The PDK used here is ASAP7 with modified .lib files: the timing, capacitance and power values were changed, while the .lef, .gds and wire RC files are unchanged. All results below are for the modified .lib, and differ from what the original PDK gives.

### src/rtl/ex_unit.sv
// ex_unit: execute stage with operand forwarding and single-cycle logic,
// arithmetic and shift operations. A registered output stage sits behind a
// valid/ready handshake.
// Optional feature macro: EX_UNIT_MUL_EN. When it is defined, the unit adds an
// iterative shift-add multiplier and the BUSY state. When it is undefined,
// opcode 11 is a single-cycle op that returns 0.
module ex_unit #(
    parameter int WIDTH   = 16,
    parameter int NUM_FWD = 2,
    parameter int SELW    = $clog2(NUM_FWD + 1)
) (
    input  logic                     clk,
    input  logic                     reset_n,
    input  logic                     in_valid,
    output logic                     in_ready,
    input  logic [3:0]               op,
    input  logic [WIDTH-1:0]         src_a,
    input  logic [WIDTH-1:0]         src_b,
    input  logic [WIDTH-1:0]         st_data,
    input  logic [SELW-1:0]          fwd_sel_a,
    input  logic [SELW-1:0]          fwd_sel_b,
    input  logic [SELW-1:0]          fwd_sel_c,
    input  logic [NUM_FWD*WIDTH-1:0] fwd_data,
    output logic                     out_valid,
    input  logic                     out_ready,
    output logic [WIDTH-1:0]         alu_out,
    output logic [WIDTH-1:0]         st_wdata_out
);
    localparam int SHW = $clog2(WIDTH);

    typedef enum logic [1:0] {ST_IDLE, ST_BUSY, ST_FULL} state_e;
    typedef enum logic [3:0] {
        OP_ADD = 4'd0, OP_AND = 4'd1, OP_NOT = 4'd2, OP_PASS_A = 4'd3,
        OP_PASS_B = 4'd4, OP_SLL = 4'd5, OP_SRL = 4'd6, OP_SRA = 4'd7,
        OP_SUB = 4'd8, OP_OR = 4'd9, OP_XOR = 4'd10, OP_MUL = 4'd11
    } op_e;

    state_e           state_q, state_d;
    logic [WIDTH-1:0] alu_q, alu_d;
    logic [WIDTH-1:0] st_q, st_d;
    logic [WIDTH-1:0] op_a, op_b, op_c, result;
    logic             accept;

`ifdef EX_UNIT_MUL_EN
    logic [SHW-1:0]   cnt_q, cnt_d;
    logic [WIDTH-1:0] mcand_q, mcand_d;
    logic [WIDTH-1:0] mplier_q, mplier_d;
    logic [WIDTH-1:0] prod_q, prod_d;
    logic [WIDTH-1:0] pend_q, pend_d;
    logic [WIDTH-1:0] addend;
`endif

    // A select of 0, or a select beyond the last source, keeps the register value.
    function automatic logic [WIDTH-1:0] fwd_pick(
        input logic [SELW-1:0]          sel,
        input logic [WIDTH-1:0]         reg_val,
        input logic [NUM_FWD*WIDTH-1:0] fwd
    );
        logic [WIDTH-1:0] v;
        v = reg_val;
        for (int k = 1; k <= NUM_FWD; k++) begin
            if (int'(sel) == k) v = fwd[(k-1)*WIDTH +: WIDTH];
        end
        return v;
    endfunction

    assign op_a      = fwd_pick(fwd_sel_a, src_a, fwd_data);
    assign op_b      = fwd_pick(fwd_sel_b, src_b, fwd_data);
    assign op_c      = fwd_pick(fwd_sel_c, st_data, fwd_data);
    assign out_valid = (state_q == ST_FULL);
    assign in_ready  = (state_q == ST_IDLE) || ((state_q == ST_FULL) && out_ready);
    assign accept    = in_valid && in_ready;
    assign alu_out      = alu_q;
    assign st_wdata_out = st_q;

    // Single-cycle result. MUL and the unused opcodes fall through to 0.
    // NOTE: a combinational block assigns every output a default first, so no path infers a latch.
    always_comb begin
        result = '0;
        case (op)
            OP_ADD:    result = op_a + op_b;
            OP_AND:    result = op_a & op_b;
            OP_NOT:    result = ~op_a;
            OP_PASS_A: result = op_a;
            OP_PASS_B: result = op_b;
            OP_SLL:    result = op_a << op_b[SHW-1:0];
            OP_SRL:    result = op_a >> op_b[SHW-1:0];
            OP_SRA:    result = $signed(op_a) >>> op_b[SHW-1:0];
            OP_SUB:    result = op_a - op_b;
            OP_OR:     result = op_a | op_b;
            OP_XOR:    result = op_a ^ op_b;
            default:   result = '0;
        endcase
    end

    // Next state. The result registers load only on the edge that enters FULL.
    always_comb begin
        state_d = state_q;
        alu_d   = alu_q;
        st_d    = st_q;
`ifdef EX_UNIT_MUL_EN
        cnt_d    = cnt_q;
        mcand_d  = mcand_q;
        mplier_d = mplier_q;
        prod_d   = prod_q;
        pend_d   = pend_q;
        addend   = mplier_q[0] ? mcand_q : '0;
`endif
        case (state_q)
            ST_IDLE, ST_FULL: begin
                if (accept) begin
`ifdef EX_UNIT_MUL_EN
                    if (op == OP_MUL) begin
                        state_d  = ST_BUSY;
                        cnt_d    = SHW'(WIDTH - 1);
                        mcand_d  = op_a;
                        mplier_d = op_b;
                        prod_d   = '0;
                        pend_d   = op_c;
                    end else
`endif
                    begin
                        state_d = ST_FULL;
                        alu_d   = result;
                        st_d    = op_c;
                    end
                end else if ((state_q == ST_FULL) && out_ready) begin
                    state_d = ST_IDLE;
                end
            end
`ifdef EX_UNIT_MUL_EN
            ST_BUSY: begin
                prod_d   = prod_q + addend;
                mcand_d  = mcand_q << 1;
                mplier_d = mplier_q >> 1;
                cnt_d    = cnt_q - SHW'(1);
                if (cnt_q == '0) begin
                    state_d = ST_FULL;
                    cnt_d   = '0;
                    alu_d   = prod_q + addend;
                    st_d    = pend_q;
                end
            end
`endif
            default: state_d = ST_IDLE;
        endcase
    end

    // State and output registers, with synchronous reset.
    // NOTE: sequential state uses non-blocking assignments so every flop samples pre-edge values.
    always_ff @(posedge clk) begin
        if (!reset_n) begin
            state_q <= ST_IDLE;
            alu_q   <= '0;
            st_q    <= '0;
        end else begin
            state_q <= state_d;
            alu_q   <= alu_d;
            st_q    <= st_d;
        end
    end

`ifdef EX_UNIT_MUL_EN
    // Multiplier iteration registers. Reset clears them and aborts a multiply in flight.
    always_ff @(posedge clk) begin
        if (!reset_n) begin
            cnt_q    <= '0;
            mcand_q  <= '0;
            mplier_q <= '0;
            prod_q   <= '0;
            pend_q   <= '0;
        end else begin
            cnt_q    <= cnt_d;
            mcand_q  <= mcand_d;
            mplier_q <= mplier_d;
            prod_q   <= prod_d;
            pend_q   <= pend_d;
        end
    end
`endif

endmodule

### config.mk
export PLATFORM = asap7
export DESIGN_NAME = ex_unit
export DESIGN_NICKNAME = d
export VERILOG_FILES = /design/src/rtl/ex_unit.sv
export SDC_FILE = /design/constraint.sdc
export NUM_CORES = 1
export LEC_CHECK = 0
export BC_NLDM_LIB_FILES = /design/modified/asap7sc7p5t_AO_RVT_FF_nldm_211120.lib /design/modified/asap7sc7p5t_INVBUF_RVT_FF_nldm_220122.lib /design/modified/asap7sc7p5t_OA_RVT_FF_nldm_211120.lib /design/modified/asap7sc7p5t_SIMPLE_RVT_FF_nldm_211120.lib /design/modified/asap7sc7p5t_SEQ_RVT_FF_nldm_220123.lib
export BUFFER_PORTS_ARGS = -buffer_cell BUFx2_ASAP7_75t_R
export CAP_MARGIN = 20
export CORE_MARGIN = 1
export CORE_UTILIZATION = 55
export CORNER = BC
export CTS_CLUSTER_SIZE = 8
export DETAILED_ROUTE_END_ITERATION = 7
export HOLD_SLACK_MARGIN = 15.0
export PLACE_DENSITY = 0.78
export SKIP_LAST_GASP = 1
export SYNTH_ARGS = -nofsm -noshare
export SYNTH_HDL_FRONTEND = slang
export SYNTH_SLANG_ARGS = --single-unit
### constraint.sdc
# times in ps, capacitances in fF
create_clock -name clk -period 930 [get_ports clk]
set_input_delay 186 -clock clk [delete_from_list [all_inputs] [get_ports clk]]
set_output_delay 186 -clock clk [all_outputs]
set_load 2 [all_outputs]
### asap7_excerpts/config.mk
# Some lines of asap7/config.mk
# A value set with ?= is a default, which the design's own settings replace.
export DONT_USE_CELLS          = *x1p*_ASAP7* *xp*_ASAP7*
export DONT_USE_CELLS          += SDF* ICG*
export MIN_ROUTING_LAYER       ?= M2
export MIN_CLK_ROUTING_LAYER   ?= M4
export MAX_ROUTING_LAYER       ?= M7
### asap7_excerpts/tech.lef
# Some lines of asap7/lef/asap7_tech_1x_201209.lef
LAYER M1
  TYPE ROUTING ;
  DIRECTION VERTICAL ;
  PITCH 0.036 ;
  WIDTH 0.018 ;
END M1
LAYER M2
  TYPE ROUTING ;
  DIRECTION HORIZONTAL ;
  WIDTH 0.018 ;
  PITCH 0.045 0.036 ;
END M2
LAYER M3
  TYPE ROUTING ;
  DIRECTION VERTICAL ;
  PITCH 0.036 ;
  WIDTH 0.018 ;
END M3
LAYER M4
  TYPE ROUTING ;
  DIRECTION HORIZONTAL ;
  PITCH 0.048 ;
  WIDTH 0.024 ;
END M4
LAYER M5
  TYPE ROUTING ;
  DIRECTION VERTICAL ;
  PITCH 0.048 ;
  WIDTH 0.024 ;
END M5
LAYER M6
  TYPE ROUTING ;
  DIRECTION HORIZONTAL ;
  PITCH 0.064 ;
  WIDTH 0.032 ;
END M6
LAYER M7
  TYPE ROUTING ;
  DIRECTION VERTICAL ;
  PITCH 0.064 ;
  WIDTH 0.032 ;
  TYPE ROUTING ;
  DIRECTION VERTICAL ;
END M7
# Some lines of asap7/lef/asap7sc7p5t_28_R_1x_220121a.lef
SITE asap7sc7p5t
  CLASS CORE ;
  SIZE 0.054 BY 0.270 ;
END asap7sc7p5t
### asap7_excerpts/setRC.tcl
# Some lines of asap7/setRC.tcl
# kohm/um and fF/um, for estimates until the routed wires are extracted.
set_layer_rc -layer M2 -resistance 4.62311E-02 -capacitance 1.84542E-01
set_layer_rc -layer M3 -resistance 3.63251E-02 -capacitance 1.53955E-01
set_layer_rc -layer M4 -resistance 2.03083E-02 -capacitance 1.89434E-01
set_layer_rc -layer M5 -resistance 1.93005E-02 -capacitance 1.71593E-01
set_layer_rc -layer M6 -resistance 1.18619E-02 -capacitance 1.76146E-01
set_layer_rc -layer M7 -resistance 1.25311E-02 -capacitance 1.47030E-01
set_wire_rc -signal -resistance 3.23151E-02 -capacitance 1.73323E-01
set_wire_rc -clock -resistance 5.13971E-02 -capacitance 1.44549E-01
### asap7_excerpts/modified/cells.lib
/* modified .lib: these are not the original PDK's values */
/* An excerpt, not the whole library; the values are the modified ones that the flow read. Cells:
   for some kinds of gate, the type with the most instances after synthesis of run 1. Some cells of
   the worst setup path after synthesis of run 1 are included. Delay tables are given for some arcs
   of that path, cut to the rows and columns near its slews and loads. Where several tables fit an
   arc's edges, the slowest sets its delay; tables that set no delay on this path are left out.
   Further tables are examples, with their first few index points only. All files have the units and
   conditions of the first. Everything else is left out. */
/* /design/modified/asap7sc7p5t_AO_RVT_FF_nldm_211120.lib (modified) */
library (asap7sc7p5t_AO_RVT_FF_nldm_211120) {
  delay_model : table_lookup;
  capacitive_load_unit (1,ff);
  leakage_power_unit : "1pW";
  time_unit : "1ps";
  voltage_unit : "1V";
  nom_voltage : 0.77;
  lu_table_template (delay_template_7x7_x1) {
    variable_1 : input_net_transition;
    variable_2 : total_output_net_capacitance;
  }
  power_lut_template (power_template_7x7_x1) {
    variable_1 : input_transition_time;
    variable_2 : total_output_net_capacitance;
  }
  cell (AO211x2_ASAP7_75t_R) {
    area : 0.23328;
    pin (Y) {
      direction : output;
      function : "(A1 * A2) + (B) + (C)";
      timing () {
        related_pin : "B";
        timing_sense : positive_unate;
        timing_type : combinational;
        when : "(A1 * !A2 * !C)";
        cell_fall (delay_template_7x7_x1) {
          index_1 ("5, 10");
          index_2 ("2.88, 5.76");
          values ( \
            "16.5134, 20.0192", \
            "17.4724, 20.9858" \
          );
        }
      }
    }
    pin (A1) {
      direction : input;
      capacitance : 1.06897;
    }
    pin (A2) {
      direction : input;
      capacitance : 1.01295;
    }
    pin (B) {
      direction : input;
      capacitance : 0.967049;
    }
    pin (C) {
      direction : input;
      capacitance : 1.01015;
    }
  }
  cell (AO21x1_ASAP7_75t_R) {
    area : 0.08748;
    leakage_power () {
      value : 82.8353;
    }
    pin (Y) {
      direction : output;
      function : "(A1 * A2) + (B)";
      internal_power () {
        related_pin : "B";
        when : "(!A1 * !A2)";
        rise_power (power_template_7x7_x1) {
          index_1 ("5, 10, 20");
          index_2 ("0.72, 1.44, 2.88");
          values ( \
            "0.129546, 0.13564, 0.140925", \
            "0.123325, 0.12834, 0.133811", \
            "0.119683, 0.124229, 0.130006" \
          );
        }
      }
    }
    pin (A1) {
      direction : input;
      capacitance : 0.663409;
    }
    pin (A2) {
      direction : input;
      capacitance : 0.678565;
    }
    pin (B) {
      direction : input;
      capacitance : 0.678875;
    }
  }
}
/* /design/modified/asap7sc7p5t_INVBUF_RVT_FF_nldm_220122.lib (modified) */
library (asap7sc7p5t_INVBUF_RVT_FF_nldm_211120) {
  lu_table_template (delay_template_7x7_x1) {
    variable_1 : input_net_transition;
    variable_2 : total_output_net_capacitance;
  }
  cell (BUFx2_ASAP7_75t_R) {
    area : 0.0729;
    leakage_power () {
      value : 126.989;
    }
    pin (Y) {
      direction : output;
      function : "A";
      timing () {
        related_pin : "A";
        timing_sense : positive_unate;
        timing_type : combinational;
        cell_rise (delay_template_7x7_x1) {
          index_1 ("20, 40, 80");
          index_2 ("2.88, 5.76, 11.52");
          values ( \
            "20.9522, 25.3729, 33.751", \
            "25.0387, 29.474, 37.932", \
            "30.3496, 34.8885, 43.2839" \
          );
        }
      }
    }
    pin (A) {
      direction : input;
      capacitance : 0.738614;
    }
  }
  cell (INVx1_ASAP7_75t_R) {
    area : 0.04374;
    leakage_power () {
      value : 39.1394;
    }
    pin (Y) {
      direction : output;
      function : "!A";
      timing () {
        related_pin : "A";
        timing_sense : negative_unate;
        timing_type : combinational;
        cell_rise (delay_template_7x7_x1) {
          index_1 ("5, 10, 20");
          index_2 ("0.72, 1.44");
          values ( \
            "7.25876, 10.0188", \
            "9.32443, 12.3691", \
            "12.2477, 16.292" \
          );
        }
      }
    }
    pin (A) {
      direction : input;
      capacitance : 0.738413;
    }
  }
}
/* /design/modified/asap7sc7p5t_OA_RVT_FF_nldm_211120.lib (modified) */
library (asap7sc7p5t_OA_RVT_FF_nldm_211120) {
  lu_table_template (delay_template_7x7_x1) {
    variable_1 : input_net_transition;
    variable_2 : total_output_net_capacitance;
  }
  power_lut_template (power_template_7x7_x1) {
    variable_1 : input_transition_time;
    variable_2 : total_output_net_capacitance;
  }
  cell (OA211x2_ASAP7_75t_R) {
    area : 0.11664;
    leakage_power () {
      value : 181.285;
    }
    pin (Y) {
      direction : output;
      function : "(A1 * B * C) + (A2 * B * C)";
      timing () {
        related_pin : "A2";
        timing_sense : positive_unate;
        timing_type : combinational;
        cell_rise (delay_template_7x7_x1) {
          index_1 ("10, 20, 40");
          index_2 ("2.88, 5.76");
          values ( \
            "19.9871, 24.1448", \
            "22.4344, 26.5629", \
            "26.1217, 30.3267" \
          );
        }
      }
      internal_power () {
        related_pin : "C";
        when : "(!A1 * A2 * B)";
        rise_power (power_template_7x7_x1) {
          index_1 ("5, 10");
          index_2 ("1.44, 2.88");
          values ( \
            "0.273314, 0.280459", \
            "0.27078, 0.277683" \
          );
        }
      }
    }
    pin (A1) {
      direction : input;
      capacitance : 0.595283;
    }
    pin (A2) {
      direction : input;
      capacitance : 0.627461;
    }
    pin (B) {
      direction : input;
      capacitance : 0.480719;
    }
    pin (C) {
      direction : input;
      capacitance : 0.491987;
    }
  }
}
/* /design/modified/asap7sc7p5t_SIMPLE_RVT_FF_nldm_211120.lib (modified) */
library (asap7sc7p5t_SIMPLE_RVT_FF_nldm_250407) {
  lu_table_template (delay_template_7x7) {
    variable_1 : input_net_transition;
    variable_2 : total_output_net_capacitance;
  }
  power_lut_template (power_template_7x7) {
    variable_1 : input_transition_time;
    variable_2 : total_output_net_capacitance;
  }
  cell (AND2x2_ASAP7_75t_R) {
    area : 0.08748;
    cell_leakage_power : 120.634;
    leakage_power () {
      value : 120.634;
    }
    pin (Y) {
      direction : output;
      function : "(A * B)";
      timing () {
        related_pin : "A";
        timing_sense : positive_unate;
        timing_type : combinational;
        cell_fall (delay_template_7x7) {
          index_1 ("10, 20, 40");
          index_2 ("1.44, 2.88");
          values ( \
            "22.4261, 25.4947", \
            "26.9494, 30.0194", \
            "34.111, 37.3165" \
          );
        }
      }
    }
    pin (A) {
      direction : input;
      capacitance : 0.63339;
    }
    pin (B) {
      direction : input;
      capacitance : 0.646252;
    }
  }
  cell (MAJx2_ASAP7_75t_R) {
    area : 0.13122;
    cell_leakage_power : 129.735;
    leakage_power () {
      value : 129.735;
    }
    pin (Y) {
      direction : output;
      function : "(A * B) + (A * C) + (B * C)";
      timing () {
        related_pin : "C";
        timing_sense : positive_unate;
        timing_type : combinational;
        when : "(A * !B)";
        cell_rise (delay_template_7x7) {
          index_1 ("5, 10, 20");
          index_2 ("1.44, 2.88");
          values ( \
            "24.0152, 27.6387", \
            "25.5479, 29.1693", \
            "28.2404, 31.8669" \
          );
        }
      }
    }
    pin (A) {
      direction : input;
      capacitance : 0.798708;
    }
    pin (B) {
      direction : input;
      capacitance : 1.51335;
    }
    pin (C) {
      direction : input;
      capacitance : 1.30324;
    }
  }
  cell (NAND2x1_ASAP7_75t_R) {
    area : 0.08748;
    cell_leakage_power : 92.0087;
    leakage_power () {
      value : 92.0087;
    }
    pin (Y) {
      direction : output;
      function : "(!A) + (!B)";
      timing () {
        related_pin : "B";
        timing_sense : negative_unate;
        timing_type : combinational;
        cell_rise (delay_template_7x7) {
          index_1 ("10, 20");
          index_2 ("5.76, 11.52");
          values ( \
            "20.548, 35.0126", \
            "23.7675, 38.2845" \
          );
        }
      }
      internal_power () {
        related_pin : "B";
        rise_power (power_template_7x7) {
          index_1 ("5, 10, 20");
          index_2 ("0.72, 1.44, 2.88");
          values ( \
            "0.282301, 0.308647, 0.332752", \
            "0.257475, 0.280333, 0.306919", \
            "0.248699, 0.262373, 0.280718" \
          );
        }
      }
    }
    pin (A) {
      direction : input;
      capacitance : 1.14372;
    }
    pin (B) {
      direction : input;
      capacitance : 1.14538;
    }
  }
  cell (NOR2x1_ASAP7_75t_R) {
    area : 0.08748;
    cell_leakage_power : 57.7999;
    leakage_power () {
      value : 57.7999;
    }
    pin (Y) {
      direction : output;
      function : "(!A * !B)";
    }
    pin (A) {
      direction : input;
      capacitance : 1.38359;
    }
    pin (B) {
      direction : input;
      capacitance : 1.40232;
    }
  }
  cell (NOR3x1_ASAP7_75t_R) {
    area : 0.16038;
    pin (Y) {
      direction : output;
      function : "(!A * !B * !C)";
      timing () {
        related_pin : "B";
        timing_sense : negative_unate;
        timing_type : combinational;
        cell_fall (delay_template_7x7) {
          index_1 ("10, 20, 40");
          index_2 ("0.72, 1.44");
          values ( \
            "14.9735, 17.7382", \
            "18.8658, 22.1421", \
            "24.2375, 28.4094" \
          );
        }
      }
    }
    pin (A) {
      direction : input;
      capacitance : 1.82274;
    }
    pin (B) {
      direction : input;
      capacitance : 1.77354;
    }
    pin (C) {
      direction : input;
      capacitance : 1.72364;
    }
  }
  cell (OR3x1_ASAP7_75t_R) {
    area : 0.08748;
    cell_leakage_power : 114.307;
    leakage_power () {
      value : 114.307;
    }
    pin (Y) {
      direction : output;
      function : "(A) + (B) + (C)";
    }
    pin (A) {
      direction : input;
      capacitance : 0.719065;
    }
    pin (B) {
      direction : input;
      capacitance : 0.674506;
    }
    pin (C) {
      direction : input;
      capacitance : 0.710895;
    }
  }
  cell (OR4x1_ASAP7_75t_R) {
    area : 0.10206;
    pin (Y) {
      direction : output;
      function : "(A) + (B) + (C) + (D)";
      timing () {
        related_pin : "C";
        timing_sense : positive_unate;
        timing_type : combinational;
        cell_fall (delay_template_7x7) {
          index_1 ("10, 20, 40");
          index_2 ("0.72, 1.44, 2.88");
          values ( \
            "28.2358, 31.3631, 36.4967", \
            "30.1618, 33.2852, 38.4191", \
            "33.4048, 36.6462, 41.8444" \
          );
        }
      }
    }
    pin (A) {
      direction : input;
      capacitance : 0.722623;
    }
    pin (B) {
      direction : input;
      capacitance : 0.67501;
    }
    pin (C) {
      direction : input;
      capacitance : 0.673567;
    }
    pin (D) {
      direction : input;
      capacitance : 0.693487;
    }
  }
  cell (XNOR2x2_ASAP7_75t_R) {
    area : 0.16038;
    cell_leakage_power : 146.647;
    leakage_power () {
      value : 146.647;
    }
    pin (Y) {
      direction : output;
      function : "(A * B) + (!A * !B)";
      timing () {
        related_pin : "A";
        timing_sense : negative_unate;
        timing_type : combinational;
        when : "!B";
        cell_fall (delay_template_7x7) {
          index_1 ("20, 40, 80");
          index_2 ("1.44, 2.88, 5.76");
          values ( \
            "24.8454, 27.1029, 30.8402", \
            "27.6976, 29.9556, 33.6859", \
            "31.6143, 33.8674, 37.6089" \
          );
        }
      }
    }
    pin (A) {
      direction : input;
      capacitance : 1.19046;
    }
    pin (B) {
      direction : input;
      capacitance : 1.11577;
    }
  }
}
/* /design/modified/asap7sc7p5t_SEQ_RVT_FF_nldm_220123.lib (modified) */
library (asap7sc7p5t_SEQ_RVT_FF_nldm_220123) {
  lu_table_template (delay_template_7x7) {
    variable_1 : input_net_transition;
    variable_2 : total_output_net_capacitance;
  }
  cell (DFFHQNx1_ASAP7_75t_R) {
    area : 0.2916;
    leakage_power () {
      value : 197.414;
    }
    pin (QN) {
      direction : output;
      function : "IQN";
      timing () {
        related_pin : "CLK";
        timing_sense : non_unate;
        timing_type : rising_edge;
        cell_rise (delay_template_7x7) {
          index_1 ("5, 10");
          index_2 ("0.72, 1.44");
          values ( \
            "42.5312, 46.7286", \
            "44.513, 48.6603" \
          );
        }
      }
    }
    pin (CLK) {
      direction : input;
      capacitance : 0.694273;
    }
    pin (D) {
      direction : input;
      capacitance : 0.826395;
    }
    ff (IQN,IQNN) {
      clocked_on : "CLK";
      next_state : "!D";
    }
  }
}
The following results are with the modified .lib, not the original.
The excerpt's cells in the synthesized netlist of run 1
{"cell_type": "OA211x2", "n": 114, "area_um2": 13.297}
{"cell_type": "AO21x1", "n": 111, "area_um2": 9.710}
{"cell_type": "NAND2x1", "n": 110, "area_um2": 9.623}
{"cell_type": "INVx1", "n": 108, "area_um2": 4.724}
{"cell_type": "BUFx2", "n": 81, "area_um2": 5.905}
{"cell_type": "AND2x2", "n": 73, "area_um2": 6.386}
{"cell_type": "OR3x1", "n": 48, "area_um2": 4.199}
{"cell_type": "NOR2x1", "n": 39, "area_um2": 3.412}
{"cell_type": "XNOR2x2", "n": 37, "area_um2": 5.934}
{"cell_type": "DFFHQNx1", "n": 33, "area_um2": 9.623}
{"cell_type": "AO211x2", "n": 26, "area_um2": 6.065}
{"cell_type": "OR4x1", "n": 21, "area_um2": 2.143}
{"cell_type": "MAJx2", "n": 9, "area_um2": 1.181}
{"cell_type": "NOR3x1", "n": 3, "area_um2": 0.481}
{"cell_type": "other types (34)", "n": 301, "area_um2": 38.112}
{"cell_type": "total", "n": 1114, "area_um2": 120.795}

Worst setup path after synthesis of run 1, arc by arc
OpenSTA, ideal clock, no wires.
{"block": "synth_launch", "path_kind": "in2reg", "input_arrival_ps": 186.0}
{"cell_type": "BUFx6f", "arc": "A -> Y", "edge_in_out": "fall -> fall", "input_slew_ps": 0.0, "fanout": 10, "load_fF": 11.34, "cell_delay_ps": 15.4, "t_out_ps": 201.4}
{"cell_type": "BUFx12f", "arc": "A -> Y", "edge_in_out": "fall -> fall", "input_slew_ps": 14.1, "fanout": 10, "load_fF": 7.80, "cell_delay_ps": 17.0, "t_out_ps": 218.3}
{"cell_type": "AND2x4", "arc": "A -> Y", "edge_in_out": "fall -> fall", "input_slew_ps": 8.3, "fanout": 2, "load_fF": 2.01, "cell_delay_ps": 20.0, "t_out_ps": 238.3}
{"cell_type": "AO211x2", "arc": "B -> Y", "edge_in_out": "fall -> fall", "input_slew_ps": 8.3, "fanout": 6, "load_fF": 4.82, "cell_delay_ps": 19.5, "t_out_ps": 257.8}
{"cell_type": "NAND2x1", "arc": "B -> Y", "edge_in_out": "fall -> rise", "input_slew_ps": 13.8, "fanout": 10, "load_fF": 7.15, "cell_delay_ps": 25.3, "t_out_ps": 283.1}
{"cell_type": "BUFx2", "arc": "A -> Y", "edge_in_out": "rise -> rise", "input_slew_ps": 45.4, "fanout": 10, "load_fF": 7.71, "cell_delay_ps": 33.1, "t_out_ps": 316.2}
{"cell_type": "BUFx2", "arc": "A -> Y", "edge_in_out": "rise -> rise", "input_slew_ps": 28.5, "fanout": 10, "load_fF": 7.91, "cell_delay_ps": 30.3, "t_out_ps": 346.4}
{"cell_type": "XNOR2x2", "arc": "A -> Y", "edge_in_out": "rise -> fall", "input_slew_ps": 28.7, "fanout": 1, "load_fF": 2.47, "cell_delay_ps": 27.7, "t_out_ps": 374.1}
{"cell_type": "FAx1", "arc": "A -> CON", "edge_in_out": "fall -> rise", "input_slew_ps": 10.0, "fanout": 2, "load_fF": 1.98, "cell_delay_ps": 30.8, "t_out_ps": 405.0}
{"cell_type": "MAJx2", "arc": "A -> Y", "edge_in_out": "rise -> rise", "input_slew_ps": 60.9, "fanout": 1, "load_fF": 1.30, "cell_delay_ps": 38.9, "t_out_ps": 443.9}
{"cell_type": "MAJx2", "arc": "C -> Y", "edge_in_out": "rise -> rise", "input_slew_ps": 14.2, "fanout": 2, "load_fF": 2.46, "cell_delay_ps": 29.2, "t_out_ps": 473.1}
{"cell_type": "OA31x2", "arc": "A3 -> Y", "edge_in_out": "rise -> rise", "input_slew_ps": 17.0, "fanout": 3, "load_fF": 2.46, "cell_delay_ps": 20.5, "t_out_ps": 493.6}
{"cell_type": "OA211x2", "arc": "A2 -> Y", "edge_in_out": "rise -> rise", "input_slew_ps": 11.1, "fanout": 3, "load_fF": 3.44, "cell_delay_ps": 21.1, "t_out_ps": 514.7}
{"cell_type": "NOR3x1", "arc": "B -> Y", "edge_in_out": "rise -> fall", "input_slew_ps": 14.1, "fanout": 1, "load_fF": 0.67, "cell_delay_ps": 16.4, "t_out_ps": 531.1}
{"cell_type": "OR4x1", "arc": "C -> Y", "edge_in_out": "fall -> fall", "input_slew_ps": 19.7, "fanout": 1, "load_fF": 0.62, "cell_delay_ps": 29.7, "t_out_ps": 560.7}
{"cell_type": "AND2x2", "arc": "A -> Y", "edge_in_out": "fall -> fall", "input_slew_ps": 10.3, "fanout": 1, "load_fF": 0.82, "cell_delay_ps": 21.3, "t_out_ps": 582.0}
{"block": "synth_capture", "arrival_time_ps": 582.0, "required_time_ps": 918.9, "path_slack_ps": 336.9}

The following results are with the modified .lib, not the original.
==> impl_metrics.prom, run 1 <==
# TYPE chip_impl_metric gauge
chip_impl_metric{name="grt_usage",unit=""} 0.142
chip_impl_metric{name="p_leak",unit="nW"} 104
chip_impl_metric{name="postSynthAreaPerCell",unit="um^2"} 0.108
chip_impl_info{name="crit_path_cell_trace",value="BUFx2 -> INVx2 -> AO211x2 -> NAND2x1 -> AO221x1 -> NAND2x1 -> INVx1 -> FAx1 -> MAJx2 -> MAJx2 -> OA31x2 -> OA211x2 -> NOR3x1 -> OR4x1 -> AND2x2"} 1
chip_impl_metric{name="postSynth.asyncResetShare",unit=""} 0
chip_impl_metric{name="num_cts_buffers",unit=""} 5
chip_impl_metric{name="critical_path_buf_inv_count",unit=""} 3
chip_impl_info{name="cp_top_family",value="buffers and inverters"} 1
chip_impl_metric{name="drcViolationCount",unit=""} 0
chip_impl_metric{name="drv_slew",unit=""} 0
chip_impl_metric{name="synth_cells",unit=""} 1114
chip_impl_metric{name="design.portCount",unit=""} 128
chip_impl_metric{name="power_per_cell_area",unit="nW/um^2"} 3160
chip_impl_info{name="rr_endpoint",value="alu_out[12]"} 1
chip_impl_metric{name="timing.critical_path.slowest_cell_delay",unit="ps"} 135
chip_impl_metric{name="synthDominantCellAreaShare",unit=""} 0.110
chip_impl_metric{name="grt_pass1_vias",unit=""} 9584
chip_impl_metric{name="cts_max_level",unit=""} 2
chip_impl_metric{name="route.final.wire_length",unit="um"} 3440
chip_impl_metric{name="timing.final.crit_share",unit=""} 0.796
chip_impl_metric{name="cts.repair_timing.setup_buffer_count",unit=""} 0
chip_impl_metric{name="nFillCells",unit=""} 1237
chip_impl_metric{name="initial_utilization",unit=""} 0.562
chip_impl_metric{name="cts_hold_buffers",unit=""} 0
chip_impl_metric{name="grt_max_degree",unit=""} 62
chip_impl_info{name="critPathLaunchType",value="input pin"} 1
chip_impl_metric{name="grt_first_pass_wirelength",unit="um"} 5120
chip_impl_info{name="dominant_combinational_cell_family_by_area_after_synthesis",value="compound AO/OA/AOI/OAI gates"} 1
chip_impl_metric{name="setup_violations",unit=""} 0
chip_impl_metric{name="detailroute.via_count",unit=""} 11200
chip_impl_metric{name="layout-drive-gt1-share",unit=""} 0.439
chip_impl_metric{name="synth.yosys.seq_area_share",unit=""} 0.0797
chip_impl_metric{name="fmax",unit="MHz"} 1350
chip_impl_metric{name="whs",unit="ps"} 47.6
chip_impl_metric{name="yosys.area_share.adder",unit=""} 0.0115
chip_impl_metric{name="synth_compound_area_frac",unit=""} 0.469
chip_impl_info{name="area_leader_netlist",value="OA211x2"} 1
chip_impl_metric{name="syn_nets",unit=""} 1209
chip_impl_metric{name="dieHeight",unit="um"} 16.8
chip_impl_metric{name="clkSlewWorstSetupHoldPaths",unit="ps"} 22
chip_impl_metric{name="max-clock-path-buffers",unit=""} 2
chip_impl_metric{name="timing.critical_path.depth",unit=""} 15
chip_impl_metric{name="final-hold-violation-count",unit=""} 0
chip_impl_metric{name="worst-endpoint-arrival",unit="ps"} 789
chip_impl_metric{name="slew_headroom",unit=""} 0.315
chip_impl_info{name="grt_setup_unrepaired",value="false"} 1
chip_impl_metric{name="maxCapViolations",unit=""} 0
chip_impl_metric{name="ys_ff_latch",unit=""} 33
chip_impl_metric{name="path_max_fanout",unit=""} 47
chip_impl_info{name="critical_path.slowest_cell",value="INVx2"} 1
chip_impl_info{name="post_synth_most_frequent_cells",value="114 x OA211x2, 111 x AO21x1, 110 x NAND2x1"} 1
chip_impl_metric{name="synth_simple_gate_area_frac",unit=""} 0.284
chip_impl_metric{name="synthesis.area",unit="um^2"} 121
chip_impl_metric{name="worst-slew-pin-transition",unit="ps"} 219
chip_impl_metric{name="clk_latency",unit="ps"} 49
chip_impl_metric{name="core-area",unit="um^2"} 215
chip_impl_metric{name="detailedPlacementHpwl",unit="um"} 2720
chip_impl_metric{name="rrSetupSlack",unit="ps"} 601
chip_impl_metric{name="final_critical_path_time_including_i_o_delays_and_setup",unit="ps"} 741
chip_impl_info{name="cts_root_buffer",value="BUFx4"} 1
chip_impl_metric{name="count_of_tritonroute_iterations_in_the_first_routing_pass",unit=""} 4
chip_impl_info{name="tritoncts",value="done"} 1
chip_impl_info{name="min_path_type",value="flop to flop"} 1
chip_impl_metric{name="reg2regPathDepth",unit=""} 9
chip_impl_metric{name="portBuffers",unit=""} 127
chip_impl_metric{name="count_of_synthesis_stage_warnings_from_yosys",unit=""} 1
chip_impl_metric{name="timing.critical_path.required",unit="ps"} 979
chip_impl_metric{name="finalWeightedCongestion",unit=""} 0.653
chip_impl_metric{name="setup-tns-final",unit="ps"} 0
chip_impl_info{name="critPathCapture",value="alu_out[11]"} 1
chip_impl_metric{name="cts.sink_count",unit=""} 33
chip_impl_metric{name="overall_die_width",unit="um"} 16.8
chip_impl_metric{name="avgViaCountPerCell",unit=""} 8.84
chip_impl_metric{name="power.ir.vdd_worst",unit="mV"} 0.922
chip_impl_metric{name="wire_per_inst",unit="um"} 2.71
chip_impl_metric{name="rows",unit=""} 54
chip_impl_metric{name="synth_cell_types",unit=""} 48
chip_impl_info{name="run_status",value="finished clean"} 1
chip_impl_info{name="crit_start",value="fwd_sel_b[0]"} 1
chip_impl_metric{name="setup_skew_after_layout",unit="ps"} 2.62
chip_impl_metric{name="ant_nets",unit=""} 0
chip_impl_metric{name="total_congestion_overflow",unit=""} 0
chip_impl_metric{name="num-nets-final",unit=""} 1259
chip_impl_metric{name="cts_resized",unit=""} 0
chip_impl_metric{name="die-area",unit="um^2"} 283
chip_impl_metric{name="area_growth_syn_to_layout",unit="%"} 5.34
chip_impl_info{name="reg2reg_from",value="state_q[1]"} 1
chip_impl_info{name="synthMostInstantiatedCell",value="OA211x2"} 1
chip_impl_info{name="synth_flop_cell",value="DFFHQNx1"} 1
chip_impl_info{name="worstSetupPathType",value="input pin to flop"} 1
chip_impl_info{name="critical_path.endpoint_type",value="flop"} 1
chip_impl_info{name="post_synth_main_area_contributors",value="OA211x2 11%, AO21x1 8.0%, DFFHQNx1 8.0%"} 1
chip_impl_metric{name="detailedRoute.firstIterationViolations",unit=""} 403
chip_impl_metric{name="synth_xor_xnor_area_share",unit=""} 0.0584
chip_impl_metric{name="diodes",unit=""} 0
routing by layer:
| layer | up-vias | GRT usage | wire length, um |
|---|---|---|---|
| M4 | 124 | 0.0406 | 539 |
| M1 | 4167 | - | - |
| M7 | - | 0 | 0 |
| M3 | 1072 | 0.292 | 1680 |
| M2 | 5875 | 0.320 | 1100 |
| M6 | 0 | 0 | 2 |
| M5 | 4 | 0.0341 | 120 |
worst min path at each step:
stage | start | end | depth (start not counted)
2_1_floorplan | alu_out[1] | alu_out[1] | 1
3_3_place_gp | alu_out[3] | alu_out[3] | 1
3_5_place_dp | alu_out[3] | alu_out[3] | 1
4_1_cts | alu_out[3] | alu_out[3] | 1
5_1_grt | alu_out[1] | alu_out[1] | 1
6_report | alu_out[3] | alu_out[3] | 1
sequential cells by signal (all words and copies together) (netlist names):
name          cells
alu_out          16
st_wdata_out     16
state_q           1
cell families after synthesis:
logic type | Yosys count
AND/OR/NAND/NOR | 375
adder cells (fa/ha/maj) | 10
buffers and inverters | 197
AO/OA/AOI/OAI | 455
flip-flops | 33
XOR/XNOR | 44
through the flow:
| stage | utilization | area (um^2) | power (W) | std cells | setup WS [ps] |
|---|---|---|---|---|---|
| floorplan | - | 121 | 0.000318 | 1114 | 337 |
| global placement | 0.589 | 127 | 0.000358 | 1265 | 158 |
| detailed placement | 0.589 | 127 | 0.000359 | 1265 | 147 |
| CTS | 0.592 | 127 | 0.000399 | 1272 | 208 |
| global route | 0.592 | 127 | 0.000412 | 1272 | 182 |
| finish | 0.592 | 127 | 0.000403 | 1272 | 189 |
cell usage in the layout (no fill, tap or decap), types with 21 or more instances in the layout:
cell / instances
BUFx2: 127
INVx1: 108
AO221x1: 27
OR2x2: 30
XNOR2x2: 37
OR3x1: 48
OA211x2: 114
OA21x2: 44
OAI21x1: 36
AO21x1: 111
AO211x2: 26
NAND2x1: 110
AND2x2: 73
OR4x1: 21
AND3x1: 23
NOR2x1: 39
AOI211x1: 30
DFFHQNx1: 33
cell type report:
class,count,area (um^2),area share
timing repair buffer,130,9.52,0.0748
sequential,33,9.62,0.0756
multi-input combinational,884,99.4,0.781
clock inverter,2,0.160,0.00126
tap,108,3.15,0.0248
inverter,110,4.86,0.0382
clock buffer,5,0.510,0.00401
worst register-to-register path: stages, from the launching register on:
cell and delay [ps]:
DFFHQNx1 52, OR2x2 25, AND2x2 24, BUFx3 48, AND2x2 63, OA211x2 22, OA21x2 14, AND4x1 38
NOR2x1 18, OR3x1 25
power by group:
part | leakage, nW | switching, W | internal, W
sequential | 6.95 | 0.00000236 | 0.0000580
clock | 0.693 | 0.0000259 | 0.0000150
combinational | 96.1 | 0.000155 | 0.000147
total | 104 | 0.000183 | 0.000220
Note: power is estimated with default switching activity, not from simulation.
==> inputs of run 2 (changes only) <==
--- a/config.mk
+++ b/config.mk
@@ -5,6 +5,7 @@
 export SDC_FILE = /design/constraint.sdc
 export NUM_CORES = 1
 export LEC_CHECK = 0
+export ABC_AREA = 1
 export BC_NLDM_LIB_FILES = /design/modified/asap7sc7p5t_AO_RVT_FF_nldm_211120.lib /design/modified/asap7sc7p5t_INVBUF_RVT_FF_nldm_220122.lib /design/modified/asap7sc7p5t_OA_RVT_FF_nldm_211120.lib /design/modified/asap7sc7p5t_SIMPLE_RVT_FF_nldm_211120.lib /design/modified/asap7sc7p5t_SEQ_RVT_FF_nldm_220123.lib
 export BUFFER_PORTS_ARGS = -buffer_cell BUFx2_ASAP7_75t_R
 export CAP_MARGIN = 20
@@ -14,7 +15,7 @@
 export CTS_CLUSTER_SIZE = 8
 export DETAILED_ROUTE_END_ITERATION = 7
 export HOLD_SLACK_MARGIN = 15.0
-export PLACE_DENSITY = 0.78
+export PLACE_DENSITY = 0.79
 export SKIP_LAST_GASP = 1
 export SYNTH_ARGS = -nofsm -noshare
 export SYNTH_HDL_FRONTEND = slang
==> constraint.sdc (replaced) <==
# times in ps, capacitances in fF
create_clock -name clk -period 720 [get_ports clk]
set_input_delay 144 -clock clk [delete_from_list [all_inputs] [get_ports clk]]
set_output_delay 144 -clock clk [all_outputs]
set_load 2 [all_outputs]
The following results are with the modified .lib, not the original.
==> run 2 against run 1 <==
Compared with the run above:
- combinational power increased by 16%
- clock-buffer cell count unchanged
- die area is 12% lower
- power up 21%
- critical path type unchanged
- highest routed layer unchanged
==> impl_metrics.prom, run 2 <==
# TYPE chip_impl_metric gauge
chip_impl_metric{name="rows",unit=""} 50
chip_impl_info{name="critical_path.slowest_cell",value="OAI21x1"} 1
chip_impl_metric{name="detailedPlacementHpwl",unit="um"} 2370
chip_impl_metric{name="clkSlewWorstSetupHoldPaths",unit="ps"} 22
chip_impl_metric{name="grt_usage",unit=""} 0.138
chip_impl_metric{name="postSynthAreaPerCell",unit="um^2"} 0.101
chip_impl_metric{name="detailroute.via_count",unit=""} 9582
chip_impl_metric{name="die-area",unit="um^2"} 248
chip_impl_metric{name="reg2regPathDepth",unit=""} 6
chip_impl_metric{name="worst-slew-pin-transition",unit="ps"} 169
chip_impl_metric{name="portBuffers",unit=""} 127
chip_impl_metric{name="total_congestion_overflow",unit=""} 0
chip_impl_metric{name="cts_resized",unit=""} 0
chip_impl_info{name="crit_path_cell_trace",value="BUFx2 -> INVx3 -> NAND2x2 -> BUFx3 -> OAI21x1 -> OAI21x1 -> INVx1 -> NAND2x1 -> AOI21x1 -> NAND2x1 -> OAI21x1 -> FAx1 -> INVx1 -> NAND2x1 -> AOI21x1 -> NAND3x1 -> AOI21x1 -> NOR2x1 -> OAI21x1 -> AOI21x1"} 1
chip_impl_metric{name="nFillCells",unit=""} 1098
chip_impl_metric{name="num_cts_buffers",unit=""} 5
chip_impl_metric{name="final-hold-violation-count",unit=""} 0
chip_impl_metric{name="finalWeightedCongestion",unit=""} 0.670
chip_impl_metric{name="total_power",unit="W"} 0.000486
chip_impl_metric{name="syn_nets",unit=""} 1127
chip_impl_info{name="critical_path.endpoint_type",value="flop"} 1
chip_impl_info{name="run_status",value="finished clean"} 1
chip_impl_metric{name="timing.critical_path.required",unit="ps"} 761
chip_impl_info{name="rr_endpoint",value="st_wdata_out[2]"} 1
chip_impl_info{name="reg2reg_from",value="state_q[1]"} 1
chip_impl_info{name="post_synth_most_frequent_cells",value="178 x NAND2x1, 148 x INVx1, 139 x AO21x1"} 1
chip_impl_info{name="post_synth_main_area_contributors",value="NAND2x1 15%, AO21x1 12%, DFFHQNx1 9.3%"} 1
chip_impl_metric{name="worst-endpoint-arrival",unit="ps"} 589
chip_impl_metric{name="overall_die_width",unit="um"} 15.7
chip_impl_metric{name="synth_cells",unit=""} 1032
chip_impl_metric{name="m4_track_demand_over_resource",unit=""} 0.0645
chip_impl_metric{name="detailedRoute.firstIterationViolations",unit=""} 243
chip_impl_metric{name="setup-tns-final",unit="ps"} 0
chip_impl_metric{name="synth.yosys.seq_area_share",unit=""} 0.0927
chip_impl_info{name="cp_top_family",value="compound AO/OA/AOI/OAI gates"} 1
chip_impl_metric{name="ant_nets",unit=""} 0
chip_impl_metric{name="setup_skew_after_layout",unit="ps"} 2.05
chip_impl_metric{name="diodes",unit=""} 0
chip_impl_metric{name="stdcell_count",unit=""} 1233
chip_impl_metric{name="wire_per_inst",unit="um"} 2.30
chip_impl_metric{name="route.final.wire_length",unit="um"} 2830
chip_impl_metric{name="count_of_tritonroute_iterations_in_the_first_routing_pass",unit=""} 4
chip_impl_metric{name="timing.final.crit_share",unit=""} 0.761
chip_impl_metric{name="global_route.usage.m3",unit=""} 0.291
chip_impl_metric{name="power.ir.vdd_worst",unit="mV"} 1.28
chip_impl_metric{name="setup_violations",unit=""} 0
chip_impl_metric{name="place.detailed.instances",unit=""} 1225
chip_impl_info{name="area_leader_netlist",value="NAND2x1"} 1
chip_impl_metric{name="postSynth.asyncResetShare",unit=""} 0
chip_impl_metric{name="drv_slew",unit=""} 0
chip_impl_metric{name="path_max_fanout",unit=""} 22
chip_impl_info{name="grt_busiest_layer",value="M3"} 1
chip_impl_metric{name="final.setup.worst_slack",unit="ps"} 172
chip_impl_metric{name="fmax",unit="MHz"} 1820
chip_impl_metric{name="timing.critical_path.slowest_cell_delay",unit="ps"} 56
chip_impl_metric{name="avgViaCountPerCell",unit=""} 7.77
chip_impl_metric{name="layout-drive-gt1-share",unit=""} 0.319
chip_impl_info{name="synthMostInstantiatedCell",value="NAND2x1"} 1
chip_impl_metric{name="multiInputGateArea",unit="um^2"} 83.5
chip_impl_metric{name="cts_hold_buffers",unit=""} 0
chip_impl_metric{name="critical_path_buf_inv_count",unit=""} 5
chip_impl_metric{name="power_per_cell_area",unit="nW/um^2"} 4250
chip_impl_metric{name="cts.sink_count",unit=""} 33
chip_impl_metric{name="final_critical_path_time_including_i_o_delays_and_setup",unit="ps"} 548
chip_impl_metric{name="dieHeight",unit="um"} 15.7
chip_impl_info{name="layout_commonest_cell",value="NAND2x1"} 1
chip_impl_info{name="grt_setup_unrepaired",value="false"} 1
chip_impl_info{name="critPathLaunchType",value="input pin"} 1
chip_impl_metric{name="num-nets-final",unit=""} 1227
chip_impl_metric{name="drcViolationCount",unit=""} 0
chip_impl_metric{name="max-clock-path-buffers",unit=""} 2
chip_impl_info{name="tritoncts",value="done"} 1
chip_impl_metric{name="area_growth_syn_to_layout",unit="%"} 10.3
chip_impl_metric{name="area_used_by_sequential_logic_in_the_layout",unit="um^2"} 9.62
chip_impl_metric{name="grt_pass1_vias",unit=""} 8667
chip_impl_info{name="worst_hold_startpoint",value="alu_out[2]"} 1
chip_impl_metric{name="synth_cell_types",unit=""} 37
chip_impl_info{name="worstSetupPathType",value="input pin to flop"} 1
chip_impl_info{name="synth_flop_cell",value="DFFHQNx1"} 1
chip_impl_metric{name="core-area",unit="um^2"} 184
chip_impl_metric{name="initial_utilization",unit=""} 0.563
chip_impl_metric{name="design.portCount",unit=""} 128
chip_impl_info{name="layout_common_cells",value="178 x NAND2x1, 148 x INVx1, 139 x AO21x1, 127 x BUFx2, 74 x OA21x2"} 1
chip_impl_metric{name="slew_headroom",unit=""} 0.470
chip_impl_metric{name="ys_ff_latch",unit=""} 33
chip_impl_metric{name="synthDominantCellAreaShare",unit=""} 0.150
chip_impl_info{name="cts_root_buffer",value="BUFx4"} 1
chip_impl_metric{name="synthesis.area",unit="um^2"} 104
chip_impl_metric{name="maxCapViolations",unit=""} 0
chip_impl_metric{name="grt.m2_usage",unit=""} 0.282
chip_impl_metric{name="cts.repair_timing.setup_buffer_count",unit=""} 0
chip_impl_metric{name="grt_first_pass_wirelength",unit="um"} 4330
chip_impl_metric{name="count_of_synthesis_stage_warnings_from_yosys",unit=""} 1
chip_impl_info{name="min_delay_worst_endpoint",value="alu_out[2]"} 1
chip_impl_metric{name="pre_cts_ws",unit="ps"} 116
chip_impl_metric{name="timing.hold.worst_path_depth",unit=""} 2
chip_impl_metric{name="p_leak",unit="nW"} 88.1
chip_impl_metric{name="grt_max_degree",unit=""} 33
chip_impl_info{name="min_path_type",value="flop to flop"} 1
chip_impl_metric{name="clk_latency",unit="ps"} 50
chip_impl_metric{name="rrSetupSlack",unit="ps"} 364
chip_impl_metric{name="cts_max_level",unit=""} 2
run 2: worst max-delay path by stage:
stage	slack [ps]	cells past startpoint	start	end
after floorplan	204	18	op[1]	alu_out[11]
after detailed placement	116	21	fwd_sel_b[0]	alu_out[11]
after CTS	179	20	fwd_sel_b[0]	alu_out[11]
after global routing	159	20	fwd_sel_b[0]	alu_out[11]
after global placement	124	21	fwd_sel_b[0]	alu_out[11]
final	172	20	fwd_sel_b[0]	alu_out[11]
run 2: report_power, final:
part | leakage, nW | internal [W] | switching (W) | total (W)
clock network | 0.849 | 0.0000211 | 0.0000381 | 0.0000592
registers | 6.95 | 0.0000745 | 0.00000419 | 0.0000787
logic | 80.3 | 0.000145 | 0.000203 | 0.000349
total | 88.1 | 0.000241 | 0.000246 | 0.000486
run 2: cells by family after synthesis:
group	after synthesis	synth area share
compound gates	433	0.465
xor+xnor	30	0.0466
fa+ha+maj	1	0.00197
buf+inv	205	0.102
flops	33	0.0927
simple gates	330	0.291
run 2: metrics by stage:
| step | hold WS, ps | utilization | area [um^2] |
|---|---|---|---|
| floorplan | 47.9 | - | 104 |
| global placement | 49.4 | 0.616 | 114 |
| detailed placement | 49.5 | 0.616 | 114 |
| CTS | 50.9 | 0.620 | 114 |
| global route | 52.3 | 0.620 | 114 |
| finish | 50.8 | 0.620 | 114 |
run 2: area by class of cell:
type | count | share of cell area
Clock inverter | 3 | 0.00268
Timing Repair Buffer | 138 | 0.0898
Multi-Input combinational cell | 794 | 0.730
Tap cell | 100 | 0.0255
Inverter | 160 | 0.0633
Sequential cell | 33 | 0.0841
Clock buffer | 5 | 0.00446
run 2: per-layer routing:
| layer | wire length (um) | share of wire |
|---|---|---|
| M2 | 872 | 0.31 |
| M3 | 1410 | 0.50 |
| M4 | 443 | 0.16 |
| M5 | 103 | 0.036 |
| M6 | 5 | 0.0018 |
| M7 | 0 | 0 |
run 2: worst register-to-register path, stage delays in order (launching register included):
cell and delay (ps):
DFFHQNx1 56, NOR2x1 23, INVx1 18, AND2x2 61, INVx1 107, BUFx3 56, AOI221x1 24
==> inputs of run 3 (changes only) <==
--- a/config.mk
+++ b/config.mk
@@ -10,12 +10,12 @@
 export BUFFER_PORTS_ARGS = -buffer_cell BUFx2_ASAP7_75t_R
 export CAP_MARGIN = 20
 export CORE_MARGIN = 1
-export CORE_UTILIZATION = 55
+export CORE_UTILIZATION = 54
 export CORNER = BC
 export CTS_CLUSTER_SIZE = 8
 export DETAILED_ROUTE_END_ITERATION = 7
 export HOLD_SLACK_MARGIN = 15.0
-export PLACE_DENSITY = 0.79
+export PLACE_DENSITY = 0.81
 export SKIP_LAST_GASP = 1
 export SYNTH_ARGS = -nofsm -noshare
 export SYNTH_HDL_FRONTEND = slang
==> constraint.sdc (replaced) <==
# times in ps, capacitances in fF
create_clock -name clk -period 470 [get_ports clk]
set_input_delay 94 -clock clk [delete_from_list [all_inputs] [get_ports clk]]
set_output_delay 94 -clock clk [all_outputs]
set_load 2 [all_outputs]
The following results are with the modified .lib, not the original.
==> run 3 against run 2 <==
Compared with the run above:
- final cell count is 2.3% higher
- final area up 2.0%
- first-iteration DRC count shrank 21%
- non-clock buffer count rose by 26
- clock power rose by 45%
- critical path depth down 3
- via count grew 0.46%
- sequential share of layout area down 0.16 points
- clock-buffer cell count up 1
- global-route usage rose by 0.41 points
- critical path type unchanged
==> impl_metrics.prom, run 3 (synthesis results as in run 2) <==
# TYPE chip_impl_metric gauge
chip_impl_metric{name="detailroute.via_count",unit=""} 9626
chip_impl_metric{name="worst-endpoint-arrival",unit="ps"} 435
chip_impl_metric{name="detailroute.wirelength.m4",unit="um"} 446
chip_impl_info{name="critPathLaunchType",value="input pin"} 1
chip_impl_metric{name="slew_headroom",unit=""} 0.598
chip_impl_metric{name="wl_m2",unit="um"} 922
chip_impl_info{name="critical_path.slowest_cell",value="INVx2"} 1
chip_impl_metric{name="clkSlewWorstSetupHoldPaths",unit="ps"} 22
chip_impl_metric{name="final-hold-violation-count",unit=""} 0
chip_impl_metric{name="clk_latency",unit="ps"} 49
chip_impl_metric{name="whs",unit="ps"} 50.3
chip_impl_metric{name="num-nets-final",unit=""} 1253
chip_impl_info{name="grt_setup_unrepaired",value="false"} 1
chip_impl_metric{name="grt_usage",unit=""} 0.142
chip_impl_metric{name="design.portCount",unit=""} 128
chip_impl_metric{name="route.final.wire_length",unit="um"} 2900
chip_impl_metric{name="timing.hold.worst_path_depth",unit=""} 1
chip_impl_metric{name="final_critical_path_time_including_i_o_delays_and_setup",unit="ps"} 396
chip_impl_metric{name="num_cts_buffers",unit=""} 5
chip_impl_metric{name="setup_violations",unit=""} 0
chip_impl_metric{name="drcViolationCount",unit=""} 0
chip_impl_metric{name="grt_pass1_vias",unit=""} 8854
chip_impl_metric{name="reg2regPathDepth",unit=""} 10
chip_impl_metric{name="core-area",unit="um^2"} 190
chip_impl_metric{name="path_max_fanout",unit=""} 10
chip_impl_info{name="run_status",value="finished clean"} 1
chip_impl_info{name="critical_path.endpoint_type",value="flop"} 1
chip_impl_metric{name="final_util",unit=""} 0.613
chip_impl_metric{name="layout-drive-gt1-share",unit=""} 0.333
chip_impl_info{name="layout_common_cells",value="178 x NAND2x1, 149 x INVx1, 139 x AO21x1, 127 x BUFx2, 74 x OA21x2"} 1
chip_impl_metric{name="detailedPlacementHpwl",unit="um"} 2470
chip_impl_metric{name="timing.critical_path.required",unit="ps"} 509
chip_impl_info{name="most_frequent_cell_on_the_critical_path",value="AOI21x1"} 1
chip_impl_info{name="cp_top_family",value="buffers and inverters"} 1
chip_impl_metric{name="area_growth_syn_to_layout",unit="%"} 12.5
chip_impl_metric{name="cts_hold_buffers",unit=""} 0
chip_impl_metric{name="routed_m3_length",unit="um"} 1410
chip_impl_info{name="cts_root_buffer",value="BUFx4"} 1
chip_impl_metric{name="portBuffers",unit=""} 127
chip_impl_metric{name="timing.final.crit_share",unit=""} 0.842
chip_impl_metric{name="fmax",unit="MHz"} 2530
chip_impl_info{name="rr_endpoint",value="alu_out[8]"} 1
chip_impl_info{name="reg2reg_from",value="state_q[1]"} 1
chip_impl_metric{name="power.ir.vdd_worst",unit="mV"} 2.02
chip_impl_metric{name="timing.critical_path.slowest_cell_delay",unit="ps"} 45
chip_impl_metric{name="count_of_tritonroute_iterations_in_the_first_routing_pass",unit=""} 4
chip_impl_info{name="worst_hold_startpoint",value="st_wdata_out[5]"} 1
chip_impl_metric{name="diodes",unit=""} 0
chip_impl_info{name="worstSetupPathType",value="input pin to flop"} 1
chip_impl_metric{name="ant_nets",unit=""} 0
chip_impl_metric{name="dieHeight",unit="um"} 15.9
chip_impl_metric{name="grt_first_pass_wirelength",unit="um"} 4500
chip_impl_info{name="tritoncts",value="done"} 1
chip_impl_metric{name="cts_max_level",unit=""} 2
chip_impl_metric{name="avgViaCountPerCell",unit=""} 7.63
chip_impl_metric{name="cts.sink_count",unit=""} 33
chip_impl_metric{name="max-clock-path-buffers",unit=""} 2
chip_impl_metric{name="rrSetupSlack",unit="ps"} 210
chip_impl_metric{name="wire_per_inst",unit="um"} 2.30
chip_impl_metric{name="cts.repair_timing.setup_buffer_count",unit=""} 0
chip_impl_metric{name="setup-tns-final",unit="ps"} 0
chip_impl_metric{name="detailedRoute.firstIterationViolations",unit=""} 191
chip_impl_metric{name="critical_path_buf_inv_count",unit=""} 4
chip_impl_metric{name="initial_utilization",unit=""} 0.545
chip_impl_metric{name="maxCapViolations",unit=""} 0
chip_impl_info{name="min_path_type",value="flop to flop"} 1
chip_impl_metric{name="grt_max_degree",unit=""} 33
chip_impl_metric{name="die-area",unit="um^2"} 252
chip_impl_metric{name="total_congestion_overflow",unit=""} 0
chip_impl_metric{name="p_leak",unit="nW"} 91.4
chip_impl_metric{name="power_per_cell_area",unit="nW/um^2"} 6430
chip_impl_metric{name="worst-slew-pin-transition",unit="ps"} 129
chip_impl_metric{name="rows",unit=""} 51
chip_impl_metric{name="finalWeightedCongestion",unit=""} 0.644
chip_impl_info{name="crit_path_cell_trace",value="BUFx2 -> INVx2 -> NAND2x1 -> INVx2 -> NAND2x1 -> AOI21x1 -> AOI21x1 -> INVx1 -> XOR2x2 -> NAND2x1 -> AOI21x1 -> NAND3x1 -> AOI21x1 -> NOR2x1 -> AOI21x1 -> OAI21x1 -> AOI21x1"} 1
chip_impl_info{name="min_delay_worst_endpoint",value="st_wdata_out[5]"} 1
chip_impl_info{name="layout_commonest_cell",value="NAND2x1"} 1
chip_impl_metric{name="overall_die_width",unit="um"} 15.9
chip_impl_metric{name="drv_slew",unit=""} 0
chip_impl_metric{name="total_power",unit="W"} 0.000750
chip_impl_metric{name="cts_resized",unit=""} 0
chip_impl_metric{name="setup_skew_after_layout",unit="ps"} 1.97
==> run 3: changes by cell type in the layout (fill, tap and decap cells not counted) <==
cell and delta:
BUFx4f +1, BUFx3 +26, INVx6 -1, INVx1 +1
INVx5 -1
==> run 3: worst max path at each step <==
stage / startpoint / slack (ps) / cells past startpoint / to
2_1_floorplan: op[1] / 4 / 18 / alu_out[11]
3_3_place_gp: fwd_sel_a[1] / 27 / 17 / alu_out[11]
3_5_place_dp: fwd_sel_b[1] / 19 / 20 / alu_out[14]
4_1_cts: fwd_sel_a[1] / 80 / 17 / alu_out[11]
5_1_grt: fwd_sel_a[1] / 60 / 17 / alu_out[11]
6_report: fwd_sel_a[1] / 74 / 17 / alu_out[11]
==> run 3: power by group <==
part	switching, W	total (W)	internal (W)
Clock	0.0000515	0.0000858	0.0000344
Sequential	0.00000631	0.000120	0.000114
Combinational	0.000317	0.000544	0.000227
Total	0.000375	0.000750	0.000376
==> run 3: final cells by class <==
type,count,area (um^2)
fillers,1072,73.7
well taps,102,2.97
inverters,160,7.25
clock inverters,2,0.131
multi-input cells,794,83.5
flip-flops and latches,33,9.62
repair buffers,164,12.6
clock buffers,6,0.627
==> run 3: through the flow <==
stage          worst slack (ps)  instance area, um^2  cells
3_3_place_gp               26.8                  116   1253
3_5_place_dp               19.2                  116   1253
2_1_floorplan              4.09                  104   1032
4_1_cts                    80.4                  117   1261
5_1_grt                    59.6                  117   1261
6_report                   74.4                  117   1261
==> run 3: metal layers <==
layer / share of wire / GRT usage / up-vias
M7: 0 / 0 / -
M1: - / - / 3725
M6: 0 / 0 / 0
M4: 0.15 / 0.0525 / 117
M2: 0.32 / 0.309 / 4962
M3: 0.49 / 0.292 / 820
M5: 0.042 / 0.0383 / 2
